`config.mk`:
```
export PLATFORM = asap7
export DESIGN_NAME = dmem_lsu
export DESIGN_NICKNAME = d
export VERILOG_FILES = /design/src/rtl/lsu_pkg.sv /design/src/rtl/lsu_lane.sv /design/src/rtl/dmem_lsu.sv
export SDC_FILE = /design/constraint.sdc
export NUM_CORES = 1
export LEC_CHECK = 0
export ABC_CLOCK_PERIOD_IN_PS = 207
export BUFFER_PORTS_ARGS = -buffer_cell BUFx2_ASAP7_75t_R
export CAP_MARGIN = 20
export CORE_UTILIZATION = 54
export CORNER = BC
export CTS_CLUSTER_DIAMETER = 40
export DETAILED_ROUTE_END_ITERATION = 8
export PLACE_DENSITY = 0.84
export SYNTH_ARGS = -nofsm -noshare
export SYNTH_HDL_FRONTEND = slang
export SYNTH_SLANG_ARGS = --single-unit
```
`constraint.sdc`:
```
# times in ps, capacitances in fF
create_clock -name clk -period 207 [get_ports clk]
set_input_delay 10.35 -clock clk [delete_from_list [all_inputs] [get_ports clk]]
set_output_delay 10.35 -clock clk [all_outputs]
set_load 10 [all_outputs]
```
`src/rtl/lsu_pkg.sv`:
```
// Shared types and constants for the data-memory load/store unit.
// Holds the FSM state encoding, funct3 size codes and the access legality check.
package lsu_pkg;

  typedef enum logic [1:0] {
    IDLE  = 2'd0,
    READ  = 2'd1,
    WRITE = 2'd2,
    DONE  = 2'd3
  } lsu_state_e;

  localparam logic [2:0] F3_B  = 3'b000;
  localparam logic [2:0] F3_H  = 3'b001;
  localparam logic [2:0] F3_W  = 3'b010;
  localparam logic [2:0] F3_BU = 3'b100;
  localparam logic [2:0] F3_HU = 3'b101;

  // 1 when the access is misaligned, has an unknown size code, or is an unsigned store.
  function automatic logic access_bad(input logic [2:0] f3, input logic is_store,
                                      input logic [1:0] a_lo);
    logic bad;
    bad = 1'b1;
    case (f3)
      F3_B:  bad = 1'b0;
      F3_H:  bad = a_lo[0];
      F3_W:  bad = (a_lo != 2'b00);
      F3_BU: bad = is_store;
      F3_HU: bad = is_store | a_lo[0];
      default: bad = 1'b1;
    endcase
    return bad;
  endfunction

endpackage

```
`src/rtl/lsu_lane.sv`:
```
// Byte/half lane logic: extracts and extends a load lane from a memory word,
// and merges right-aligned store data into the addressed lane(s) of a word.
module lsu_lane
  import lsu_pkg::*;
#(
  parameter int DWIDTH = 32
) (
  input  logic [DWIDTH-1:0] i_word,
  input  logic [DWIDTH-1:0] i_wdata,
  input  logic [1:0]        i_addr_lo,
  input  logic [2:0]        i_funct3,
  output logic [DWIDTH-1:0] o_load,
  output logic [DWIDTH-1:0] o_merged
);

  logic [4:0]        w_shamt;
  logic [DWIDTH-1:0] w_shifted;
  logic [DWIDTH-1:0] w_wshift;
  logic [DWIDTH-1:0] w_mask;

  assign w_shamt   = {i_addr_lo, 3'b000};
  assign w_shifted = i_word >> w_shamt;
  assign w_wshift  = i_wdata << w_shamt;

  always_comb begin
    o_load = i_word;
    case (i_funct3)
      F3_B:  o_load = {{(DWIDTH-8){w_shifted[7]}}, w_shifted[7:0]};
      F3_H:  o_load = {{(DWIDTH-16){w_shifted[15]}}, w_shifted[15:0]};
      F3_BU: o_load = {{(DWIDTH-8){1'b0}}, w_shifted[7:0]};
      F3_HU: o_load = {{(DWIDTH-16){1'b0}}, w_shifted[15:0]};
      default: o_load = i_word;
    endcase
  end

  // A zero mask leaves the word untouched, so full-word codes pass straight through.
  always_comb begin
    w_mask = '0;
    case (i_funct3)
      F3_B:    w_mask = DWIDTH'(8'hFF) << w_shamt;
      F3_H:    w_mask = DWIDTH'(16'hFFFF) << w_shamt;
      default: w_mask = '0;
    endcase
  end

  assign o_merged = (i_word & ~w_mask) | (w_wshift & w_mask);

endmodule

```
`src/rtl/dmem_lsu.sv`:
```
// Load/store unit between a core and a word-wide memory with combinational read.
// Handshake: req is sampled only in IDLE; ready is a single-cycle completion pulse, with rdata/err valid while it is high.
module dmem_lsu
  import lsu_pkg::*;
#(
  parameter int DWIDTH = 32,
  parameter int AWIDTH = 32
) (
  input  logic              clk,
  input  logic              rst_n,
  input  logic              req,
  input  logic              we,
  input  logic [AWIDTH-1:0] addr,
  input  logic [2:0]        funct3,
  input  logic [DWIDTH-1:0] wdata,
  output logic              ready,
  output logic [DWIDTH-1:0] rdata,
  output logic              err,
  output logic [AWIDTH-1:0] mem_addr,
  output logic [DWIDTH-1:0] mem_d,
  output logic              mem_wen,
  input  logic [DWIDTH-1:0] mem_q,
  output lsu_state_e        o_dbg_state
);

  lsu_state_e        r_state;
  lsu_state_e        w_next;
  logic [AWIDTH-1:0] r_addr;
  logic              r_we;
  logic [2:0]        r_f3;
  logic [DWIDTH-1:0] r_wdata;
  logic [DWIDTH-1:0] r_rdata;
  logic              r_err;
  logic              w_bad;
  logic              w_accept;
  logic [DWIDTH-1:0] w_load;
  logic [DWIDTH-1:0] w_merged;

  assign w_bad    = access_bad(funct3, we, addr[1:0]);
  assign w_accept = (r_state == IDLE) && req;

  always_ff @(posedge clk or negedge rst_n) begin
    if (!rst_n) r_state <= IDLE;
    else        r_state <= w_next;
  end

  always_comb begin
    w_next = r_state;
    case (r_state)
      IDLE: begin
        if (req) begin
          if (w_bad)             w_next = DONE;
          else if (!we)          w_next = READ;
          else if (funct3 == F3_W) w_next = WRITE;
          else                   w_next = READ;
        end
      end
      READ:    w_next = r_we ? WRITE : DONE;
      WRITE:   w_next = DONE;
      DONE:    w_next = IDLE;
      default: w_next = IDLE;
    endcase
  end

  // r_wdata holds the store data, then the merged word for sub-word stores.
  always_ff @(posedge clk or negedge rst_n) begin
    if (!rst_n) begin
      r_addr  <= '0;
      r_we    <= 1'b0;
      r_f3    <= F3_W;
      r_wdata <= '0;
      r_rdata <= '0;
      r_err   <= 1'b0;
    end else if (w_accept) begin
      r_addr  <= addr;
      r_we    <= we;
      r_f3    <= funct3;
      r_wdata <= wdata;
      r_rdata <= '0;
      r_err   <= w_bad;
    end else if (r_state == READ) begin
      if (r_we) r_wdata <= w_merged;
      else      r_rdata <= w_load;
    end
  end

  lsu_lane #(.DWIDTH(DWIDTH)) u_lane (
    .i_word    (mem_q),
    .i_wdata   (r_wdata),
    .i_addr_lo (r_addr[1:0]),
    .i_funct3  (r_f3),
    .o_load    (w_load),
    .o_merged  (w_merged)
  );

  // Stores complete in the write cycle itself; loads and errors complete in DONE.
  assign ready       = (r_state == WRITE) || ((r_state == DONE) && (!r_we || r_err));
  assign rdata       = r_rdata;
  assign err         = r_err;
  assign mem_wen     = (r_state == WRITE);
  assign mem_addr    = {r_addr[AWIDTH-1:2], 2'b00};
  assign mem_d       = r_wdata;
  assign o_dbg_state = r_state;

endmodule

```
==> metrics.md, run 1 <==
| Metric | Value |
|---|---|
| Status | finished clean |
| CP Data Required Time | roughly 250 ps |
| Global route overflow | 0 |
| Syn avg cell area | 0.135 um2 |
| Yosys cell types | 36 |
| Max-cap violations | 0 |
| Vias in the first global route | 8241 |
| Area Overhead vs Synth | 39.0% |
| Wire length on M4 | 396 um |
| Top FF cell, synth | DFFASRHQNx1 |
| Final Hold Fails | 0 |
| Peak supply drop | 13.4 mV |
| Clk_skew | ~4.5 ps |
| FMAX | slightly below 5000 MHz |
| Initial Util | 55.0% |
| Sequential share of the synthesized area | 41.7% |
| Least-Margin Pin Slew | 96.4 ps |
| Synth async-reset ratio | between 90% and 100% |
| Largest cells by area after synthesis | DFFASRHQNx1, AO21x1, AO22x1, BUFx2, INVx1 |
| Multi-input gate area | between 40 and 50 um2 |
| Final core occ | 76.5% |
| Core ar. | 170 um2 |
| Port buffer count | 201 |
| DIE WIDTH | 15.2 um |
| Area post-placement | 112 um2 |
| Vias per Instance | between 6 and 7 |
| Clock slew at reported path FFs | 23 ps |
| DRT iter0 DRCs | 269 |
| Pre-CTS setup slack | approximately 11 ps |
| Mapped cell area | 93.6 um2 |
| Ys Warns | 1 |
| Clock tree buffer depth | 2 |
| Clock latency on the worst-skew pair | ~50 ps |
| Final WL | 2730 um |
| Root Driver | BUFx4 |
| H-Tree Depth | 3 |
| Diodes inserted | 0 |
| Drt wl/cell | 2.13 um |
| Post-route setup slack | 3.18 ps |
| WL M2 | 783 um |
| RSZ-0062 raised after global routing | yes |
| Crit share post-route | 98.5% |
| Die area | about 230 um2 |
| Io pins | 204 |
| Cells after Synth | 695 |
| PwrDens | 46400 mW/mm2 |
| Crit. End Element | flop |
| Pleak | ~63 nW |
| First-pass GRT wire length | 4140 um |
| Max Slew Vio Count | 0 |
| Ratio of cells with drive above 1 in the final layout | between 50% and 60% |
| Design area | 130 um2 |
| Final Setup Violations | 0 |
| Synth top area share | 41.7% |
| Min cycle time layout | 204 ps |
| Yosys reg bits | ~100 |
| Nets | 1280 |
| Filler cell count in the final layout | 818 |
| Relative slew margins | 69.9% |
| Worst Setup Path Type | flop to flop |
| Worst Hold Class | input port to flop |
| Routed vias | 8818 |
| TritonCTS clock tree | built |
| Final setup TNS | 0 ps |
| Crit path DAT | 248 ps |
| Clk sinks | between 100 and 150 |
| Routed Antenna Nets | 0 |
| CTS buffer count | 9 |
| Post-DP HPWL | 1800 um |
| Max Fanout on Critical Path | 29 |
| Gpl congestion | a little over 0.6 |
| Max Used Layer | M5 |
| Reg area | 39.0 um2 |
| Pre-antenna DRT Iters | 4 |
| DR WL M3 | roughly 1400 um |
| Chip Height | 15.2 um |
| Largest net degree at the start of global routing | a little over 40 |
| Gr usage total | 14.3% |
| Area leader, netlist | DFFASRHQNx1 |
| Crit path launch type | flop |
| DR DRC count | 0 |
| Site Rows | 48 |
[worst max-delay path, cell delays in order, from the launching register on]
cell and delay (ps):
DFFASRHQNx1 67, BUFx6f 30, AND3x1 29, NOR2x1 32, AOI22x1 21, OAI22x1 11
[state kept, by name, indices dropped and copies added (netlist names)]
name	count
r_f3	3
o_dbg_state	2
r_addr	32
r_we	1
mem_d	32
err	1
rdata	32
[repair_timing]
action | CTS | global route
endpoints found under the hold margin | 205 | 4
hold buffers | 213 | 4
setup endpoints to repair | 0 | 7
setup buffers | 0 | 2
resized for setup | 0 | 3
[stage by stage]
stage	hold slack [ps]	instances	power [mW]
global placement	26.1	1043	5.38
floorplan	-15.4	798	4.84
detailed placement	25.8	1043	5.41
finish	1.43	1278	6.04
CTS	-2.27	1272	5.96
global route	0.0598	1278	6.19
[report_power, final]
group / leakage, nW / internal (mW) / total, mW / switching, mW
Clock: 1.29 / 0.167 / 0.426 / 0.259
Sequential: 11.7 / 1.23 / 1.48 / 0.249
Combinational: 50.3 / 1.53 / 4.14 / 2.61
Total: 63.2 / 2.92 / 6.04 / 3.12
[metal layers]
layer / up-vias / GRT usage (%)
M1: 3205 / -
M2: 4554 / 28.9
M3: 880 / 30.6
M4: 179 / 4.74
M5: 0 / 5.66
M6: 0 / 0
M7: - / 0
[worst paths after layout]
kind | start | to | slack, ps | cells past startpoint
max | r_addr[0] | mem_d[7] | 3 | 5
max in group asynchronous | rst_n | r_f3[1] | 157 | 5
min reg2reg | rdata[14] | rdata[14] | 47 | 2
min in group asynchronous | rst_n | r_addr[0] | 9 | 5
max reg2reg | r_addr[0] | mem_d[7] | 3 | 5
min | mem_q[2] | mem_d[2] | 1 | 5
[synth_stat cells (2+ instances only)]
cell type,instances
AND2x2,41
NOR2x1,15
AND3x1,7
AO22x1,37
AO21x1,60
INVx1,108
OA22x2,16
AOI221x1,8
AO32x1,16
NAND2x1,28
DFFASRHQNx1,103
OAI21x1,17
OA211x2,11
OA21x2,34
AO22x2,10
OAI22x1,23
OR3x1,35
AOI22x1,8
BUFx3,14
AOI21x1,4
BUFx2,66
AND2x4,2
BUFx6f,3
OR2x2,17
[logic make-up after synthesis]
| group | synth area share (%) |
|---|---|
| AOI/OAI and AO/OA | 31.8 |
| buffers and inverters | 12.2 |
| and+or+nand+nor | 14.1 |
| DFF | 41.7 |
| other | 0.0935 |
| xor gates and xnor gates | 0.171 |
[final cells by class]
type	instances	share of cell area, %
clock buffer	12	1.03
clock inverter	4	0.269
inverter	109	3.70
multi-input combinational	397	33.2
sequential	103	30.0
tap	96	2.15
tie	105	3.53
timing repair buffer	452	26.1
[cells in the final DEF (no fill, tap or decap), drive strengths merged, types with 17 or more instances in the layout]
| master | n |
|---|---|
| BUF | 464 |
| INV | 113 |
| DFFASRHQN | 103 |
| TIEHI | 103 |
| AO21 | 61 |
| AO22 | 47 |
| AND2 | 43 |
| OR3 | 35 |
| OA21 | 34 |
| NAND2 | 28 |
| OAI22 | 23 |
| OAI21 | 17 |
| OR2 | 17 |
Note: power is estimated with default switching activity, not from simulation.
==> inputs of run 2 (changes only) <==
--- a/config.mk
+++ b/config.mk
@@ -13,6 +13,7 @@
 export CTS_CLUSTER_DIAMETER = 40
 export DETAILED_ROUTE_END_ITERATION = 8
 export PLACE_DENSITY = 0.84
+export SETUP_SLACK_MARGIN = 10.0
 export SYNTH_ARGS = -nofsm -noshare
 export SYNTH_HDL_FRONTEND = slang
 export SYNTH_SLANG_ARGS = --single-unit
==> run 2 against run 1 <==
Against the previous run:
- combinational power grew 1%
- via count up 0.88%
- global-route usage is essentially flat
- fmax increased by 3.6%
- register-to-register slack gained 7 ps
- worst setup slack improved by 7.0 ps
- critical path type unchanged
- critical endpoint is now rdata[14]
- highest routed layer unchanged
==> metrics.md, run 2 (same netlist as run 1, synthesis figures left out) <==
| Metric | Value |
|---|---|
| Status | finished clean |
| Critical path, cell by cell | BUFx6f > AND2x4 > AO21x2 > AO32x2 > OR3x1 > AO32x1 |
| Commonest non-fill, non-tap cells in the layout | BUFx2, INVx1, DFFASRHQNx1, TIEHIx1, AO21x1 |
| Commonest non-fill, non-tap cell in the layout | BUFx2 |
| Final Hold Fails | 0 (unchanged) |
| Io pins | 204 (unchanged) |
| H-Tree Depth | 3 (unchanged) |
| Vias in the first global route | 8214 (-0.33%) |
| Vias per Instance | 6.93 (+0.41%) |
| Min cycle time layout | 197 ps (-7.00 ps) |
| Buf+Inv Stages, Crit Path | 1 (unchanged) |
| PwrDens | 46500 mW/mm2 (+0.17%) |
| Max-cap violations | 0 (unchanged) |
| Chip Height | 15.2 um (unchanged) |
| Clock slew at reported path FFs | 22 ps (about the same) |
| Site Rows | 48 (unchanged) |
| Clock latency on the worst-skew pair | 50 ps (about the same) |
| Clock tree buffer depth | 2 (unchanged) |
| Pre-CTS setup slack | 10.9 ps (unchanged) |
| Dpl cells | 1043 (unchanged) |
| Pleak | 63.9 nW (+1.1%) |
| Routed vias | 8896 (+0.88%) |
| Multi-input gate area | 43.4 um2 (+0.37%) |
| Port buffer count | 201 (unchanged) |
| Post-DP HPWL | 1800 um (unchanged) |
| FF-to-FF setup slack | 10 ps (+7 ps) |
| Largest net degree at the start of global routing | 41 (unchanged) |
| Design area | 131 um2 (+0.55%) |
| Reg area | 39.0 um2 (unchanged) |
| Initial Util | 55.0% (unchanged) |
| Area Overhead vs Synth | 39.7% |
| Cell family with most CP delay | compound AO/OA/AOI/OAI gates |
| Crit path launch type | flop |
| Post-Layout Cell Count | 1284 (+0.47%) |
| Routed Antenna Nets | 0 (unchanged) |
| Diodes inserted | 0 (unchanged) |
| Relative slew margins | 69.8% (-0.081 points) |
| Crit path DAT | 243 ps (-5 ps) |
| Root Driver | BUFx4 |
| Gr usage total | 14.3% (+0.032 points) |
| Gpl congestion | 0.609 (unchanged) |
| TritonCTS clock tree | built |
| Post-route setup slack | 10.2 ps (+7.00 ps) |
| Clk sinks | 103 (unchanged) |
| Peak supply drop | 13.6 mV (+1.4%) |
| Area post-placement | 112 um2 (unchanged) |
| Worst Setup Path Type | flop to flop |
| RSZ-0062 raised after global routing | yes |
| Crit. End Element | flop |
| Filler cell count in the final layout | 803 (-1.8%) |
| Max Fanout on Critical Path | 7 (-76%) |
| Clk_skew | 4.19 ps (-0.332 ps) |
| Pre-antenna DRT Iters | 4 (unchanged) |
| First-pass GRT wire length | 4160 um (+0.27%) |
| CP max stage delay | 53 ps (-13 ps) |
| Max Slew Vio Count | 0 (unchanged) |
| Drt wl/cell | 2.15 um (+0.85%) |
| FMAX | 5080 MHz (+3.6%) |
| DR DRC count | 0 (unchanged) |
| Min Hold Slack | 2.30 ps (+0.869 ps) |
| Worst Hold Class | input port to flop |
| Final WL | 2760 um (+1.3%) |
| Core ar. | 170 um2 (unchanged) |
| CTS buffer count | 9 (unchanged) |
| Final core occ | 76.9% (+0.42 points) |
| Least-Margin Pin Slew | 96.6 ps (+0.260 ps) |
| Final setup TNS | 0 ps (unchanged) |
| CP Data Required Time | 253 ps (+2 ps) |
| Die area | 230 um2 (unchanged) |
| Overall Power | 6.08 mW (+0.72%) |
| Crit share post-route | 95.1% (-3.4 points) |
| Global route overflow | 0 (unchanged) |
| Ratio of cells with drive above 1 in the final layout | 51.6% (+0.25 points) |
| DRT iter0 DRCs | 264 (-1.9%) |
| Final Setup Violations | 0 (unchanged) |
| Nets | 1286 (+0.47%) |
| DIE WIDTH | 15.2 um (unchanged) |
| Crit-path slowest cell | DFFASRHQNx1 |
run 2: timing repair:
item | 4_1_cts | 5_1_grt
endpoints found under the setup margin | 19 | 57
setup buffers | 2 | 8
endpoints found under the hold margin | 205 | 2
pin swaps | 0 | 11
gates resized for setup | 2 | 6
cloned | 0 | 2
hold buffers | 211 | 2
run 2: tightest hold or removal path: cells and delay by family:
kind,cells,cell delay [ps]
AO/OA/AOI/OAI,2,29
buffers and inverters,2,25
run 2: final timing paths:
| path | start | to | depth (start not counted) |
|---|---|---|---|
| setup reg to reg | r_addr[1] | rdata[14] | 6 |
| setup / recovery | r_addr[1] | rdata[14] | 6 |
| hold reg to reg | mem_d[8] | mem_d[8] | 1 |
| hold / removal | mem_q[29] | rdata[29] | 4 |
| min in group asynchronous | rst_n | r_addr[0] | 5 |
| max in group asynchronous | rst_n | r_f3[1] | 5 |
run 2: report_power, final:
| group | switching, mW | leakage, nW | internal, mW | total, mW |
|---|---|---|---|---|
| clock network | 0.258 | 1.29 | 0.167 | 0.425 |
| logic | 2.65 | 50.9 | 1.55 | 4.20 |
| registers | 0.230 | 11.7 | 1.23 | 1.46 |
| total | 3.14 | 63.9 | 2.95 | 6.08 |
run 2: cell type report:
cell class,count,area share [%]
flip-flops and latches,103,29.9
well taps,96,2.14
tie cells,105,3.51
inverters,109,3.68
clock inverters,4,0.268
clock buffers,12,1.03
multi-input cells,398,33.2
repair buffers,457,26.4
run 2: layer usage:
| metal | vias to the layer above | GRT usage (%) | wire (um) |
|---|---|---|---|
| M7 | - | 0 | 0 |
| M6 | 0 | 0 | 0 |
| M5 | 0 | 5.28 | 166 |
| M4 | 178 | 4.52 | 403 |
| M3 | 890 | 30.7 | 1390 |
| M2 | 4607 | 29.5 | 805 |
| M1 | 3221 | - | - |
==> inputs of run 3 (changes only) <==
--- a/config.mk
+++ b/config.mk
@@ -6,13 +6,13 @@
 export NUM_CORES = 1
 export LEC_CHECK = 0
 export ABC_CLOCK_PERIOD_IN_PS = 207
-export BUFFER_PORTS_ARGS = -buffer_cell BUFx2_ASAP7_75t_R
-export CAP_MARGIN = 20
-export CORE_UTILIZATION = 54
+export CAP_MARGIN = 25
+export CORE_UTILIZATION = 60
 export CORNER = BC
 export CTS_CLUSTER_DIAMETER = 40
 export DETAILED_ROUTE_END_ITERATION = 8
-export PLACE_DENSITY = 0.84
+export DONT_BUFFER_PORTS = 1
+export PLACE_DENSITY = 0.8
 export SETUP_SLACK_MARGIN = 10.0
 export SYNTH_ARGS = -nofsm -noshare
 export SYNTH_HDL_FRONTEND = slang
==> run 3 against run 2 <==
Against the previous run:
- first-iteration DRC count grew 27%
- clock skew grew 1.3 ps
- register-to-register slack lost 7 ps
- core utilization grew 5.9 points
- clock-buffer cell count is the same
- hold slack lost 1.4 ps
- global-route usage shrank 0.35 points
- combinational power shrank 3%
- via count shrank 0.72%
- die area shrank 8.7%
- routed wire length grew 6.5%
- final area shrank 4.5%
- largest cell class unchanged
==> metrics.md, run 3 (same netlist as run 1, synthesis figures left out) <==
| Metric | Value |
|---|---|
| CTS buffer count | 9 (unchanged) |
| Cell family with most CP delay | flip-flops |
| Final Hold Fails | 0 (unchanged) |
| Clk_skew | 5.45 ps (+1.26 ps) |
| Vias in the first global route | 7252 (-12%) |
| FF-to-FF setup slack | 4 ps (-7 ps) |
| WL M2 | 777 um (-3.5%) |
| Routed vias | 8832 (-0.72%) |
| TritonCTS clock tree | built |
| Gpl congestion | 0.636 (+4.4%) |
| Commonest non-fill, non-tap cell in the layout | BUFx2 |
| Drt wl/cell | 2.48 um (+15%) |
| Clock tree buffer depth | 2 (unchanged) |
| Worst Setup Path Type | flop to flop |
| Reg-to-Reg Start | o_dbg_state[0] |
| Final core occ | 82.8% (+5.9 points) |
| Largest net degree at the start of global routing | 103 (+150%) |
| Die area | 210 um2 (-8.7%) |
| Vias per Instance | 7.44 (+7.4%) |
| Clock latency on the worst-skew pair | 52 ps (+2 ps) |
| Max Slew Vio Count | 0 (unchanged) |
| Wire length on M4 | 534 um (+33%) |
| Crit-path slowest cell | DFFASRHQNx1 |
| CP Data Required Time | 246 ps (-7 ps) |
| CP max stage delay | 59 ps (+6 ps) |
| Critical path, cell by cell | AND3x1 > BUFx3 > NOR2x1 > AOI22x1 > OAI22x1 > BUFx2 |
| Crit path launch type | flop |
| Min cycle time layout | 203 ps (+6.64 ps) |
| Commonest non-fill, non-tap cells in the layout | BUFx2, INVx1, DFFASRHQNx1, TIEHIx1, AO21x1 |
| Area Overhead vs Synth | 33.5% |
| Clk sinks | 103 (unchanged) |
| Worst Setup SP | o_dbg_state[0] |
| Ratio of cells with drive above 1 in the final layout | 47.6% (-4.0 points) |
| DRT iter0 DRCs | 335 (+27%) |
| Global route overflow | 0 (unchanged) |
| RR Endpoint | mem_d[6] |
| Crit path DAT | 242 ps (about the same) |
| Io pins | 204 (unchanged) |
| H-Tree Depth | 3 (unchanged) |
| DIE WIDTH | 14.5 um (-4.5%) |
| Port buffer count | 0 (-100%) |
| Initial Util | 62.0% (+7.0 points) |
| Crit path depth | 6 (unchanged) |
| Peak supply drop | 10.9 mV (-20%) |
| Status | finished clean |
| Gr usage total | 14.0% (-0.35 points) |
| Root Driver | BUFx4 |
| Crit path to | mem_d[6] |
| Post-DP HPWL | 1690 um (-5.7%) |
| RSZ-0062 raised after global routing | yes |
| Crit share post-route | 98.3% (+3.2 points) |
| FMAX | 4910 MHz (-3.3%) |
| Clock slew at reported path FFs | 25 ps (+2 ps) |
| Final WL | 2940 um (+6.5%) |
| Buf+Inv Stages, Crit Path | 2 (+1) |
| Final Setup Violations | 0 (unchanged) |
| Max-cap violations | 0 (unchanged) |
| First-pass GRT wire length | 3710 um (-11%) |
| Chip Height | 14.5 um (-4.5%) |
| Pre-antenna DRT Iters | 4 (unchanged) |
| Reg2reg path depth | 6 (unchanged) |
| Max Fanout on Critical Path | 8 (+1) |
| Routed Antenna Nets | 0 (unchanged) |
| DR DRC count | 0 (unchanged) |
| Worst Hold Class | input port to flop |
| Least-Margin Pin Slew | 234 ps (+138 ps) |
| Core ar. | 151 um2 (-11%) |
| Relative slew margins | 26.7% (-43 points) |
| PwrDens | 48100 mW/mm2 (+3.5%) |
| Final setup TNS | 0 ps (unchanged) |
| Crit. End Element | flop |
| Design area | 125 um2 (-4.5%) |
| DR WL M3 | 1460 um (+5.1%) |
| Diodes inserted | 0 (unchanged) |
| Site Rows | 45 (-6.3%) |
| Area post-placement | 97.8 um2 (-13%) |
| Pleak | 60.8 nW (-4.8%) |
| Nets | 1195 (-7.1%) |
-- run 3: changes by cell type in the layout (fill, tap and decap cells not counted), moves of 2 or more --
cell / delta
BUFx2: -93
BUFx3: -2
BUFx8: +2
INVx3: -2
-- run 3: worst register-to-register path, stage delays in order, from the launching register on --
cell and delay [ps]:
DFFASRHQNx1 59, AND3x1 24, BUFx3 21, NOR2x1 36
AOI22x1 19, OAI22x1 14, BUFx2 17
-- run 3: area by class of cell --
type	count	area [um2]
clock buffers	12	1.50
clock inverters	4	0.831
fillers	642	26.0
inverters	109	4.83
multi-input cells	398	43.4
flip-flops and latches	103	39.0
well taps	90	2.62
tie cells	105	4.59
repair buffers	366	28.1
-- run 3: per-layer routing --
metal	vias up	GRT usage (%)
M4	178	7.92
M6	0	0
M3	1080	27.5
M5	2	4.38
M1	3039	-
M7	-	0
M2	4533	29.1
-- run 3: metrics by stage --
stage                     worst slack (ps)  hold slack, ps  power [mW]  std cells
after detailed placement              8.23            1.34        5.01        841
after global routing                  2.63           -1.27        6.14       1187
after floorplan                       11.7           -15.4        4.84        798
final                                 3.54           0.923        6.01       1187
after CTS                             10.8           -42.1        5.77       1034
after global placement                10.0            1.56        4.97        841
-- run 3: worst min-delay path by stage --
stage,depth (start not counted),end,start
after global placement,0,r_addr[11],rst_n
after detailed placement,0,rdata[12],rst_n
after CTS,2,mem_d[4],mem_q[4]
after global routing,4,rdata[31],mem_q[31]
final,4,rdata[8],mem_q[24]
after floorplan,0,r_f3[1],rst_n
-- run 3: timing repair --
action,CTS,global route
cloned,0,1
setup buffers,4,1
hold endpoints to repair,206,68
pin swaps,1,2
endpoints found under the setup margin,30,34
hold buffers,173,151
-- run 3: report_power, final --
group | total, mW | internal (mW) | switching, mW
combinational | 4.09 | 1.43 | 2.66
clock | 0.465 | 0.197 | 0.268
sequential | 1.46 | 1.23 | 0.230
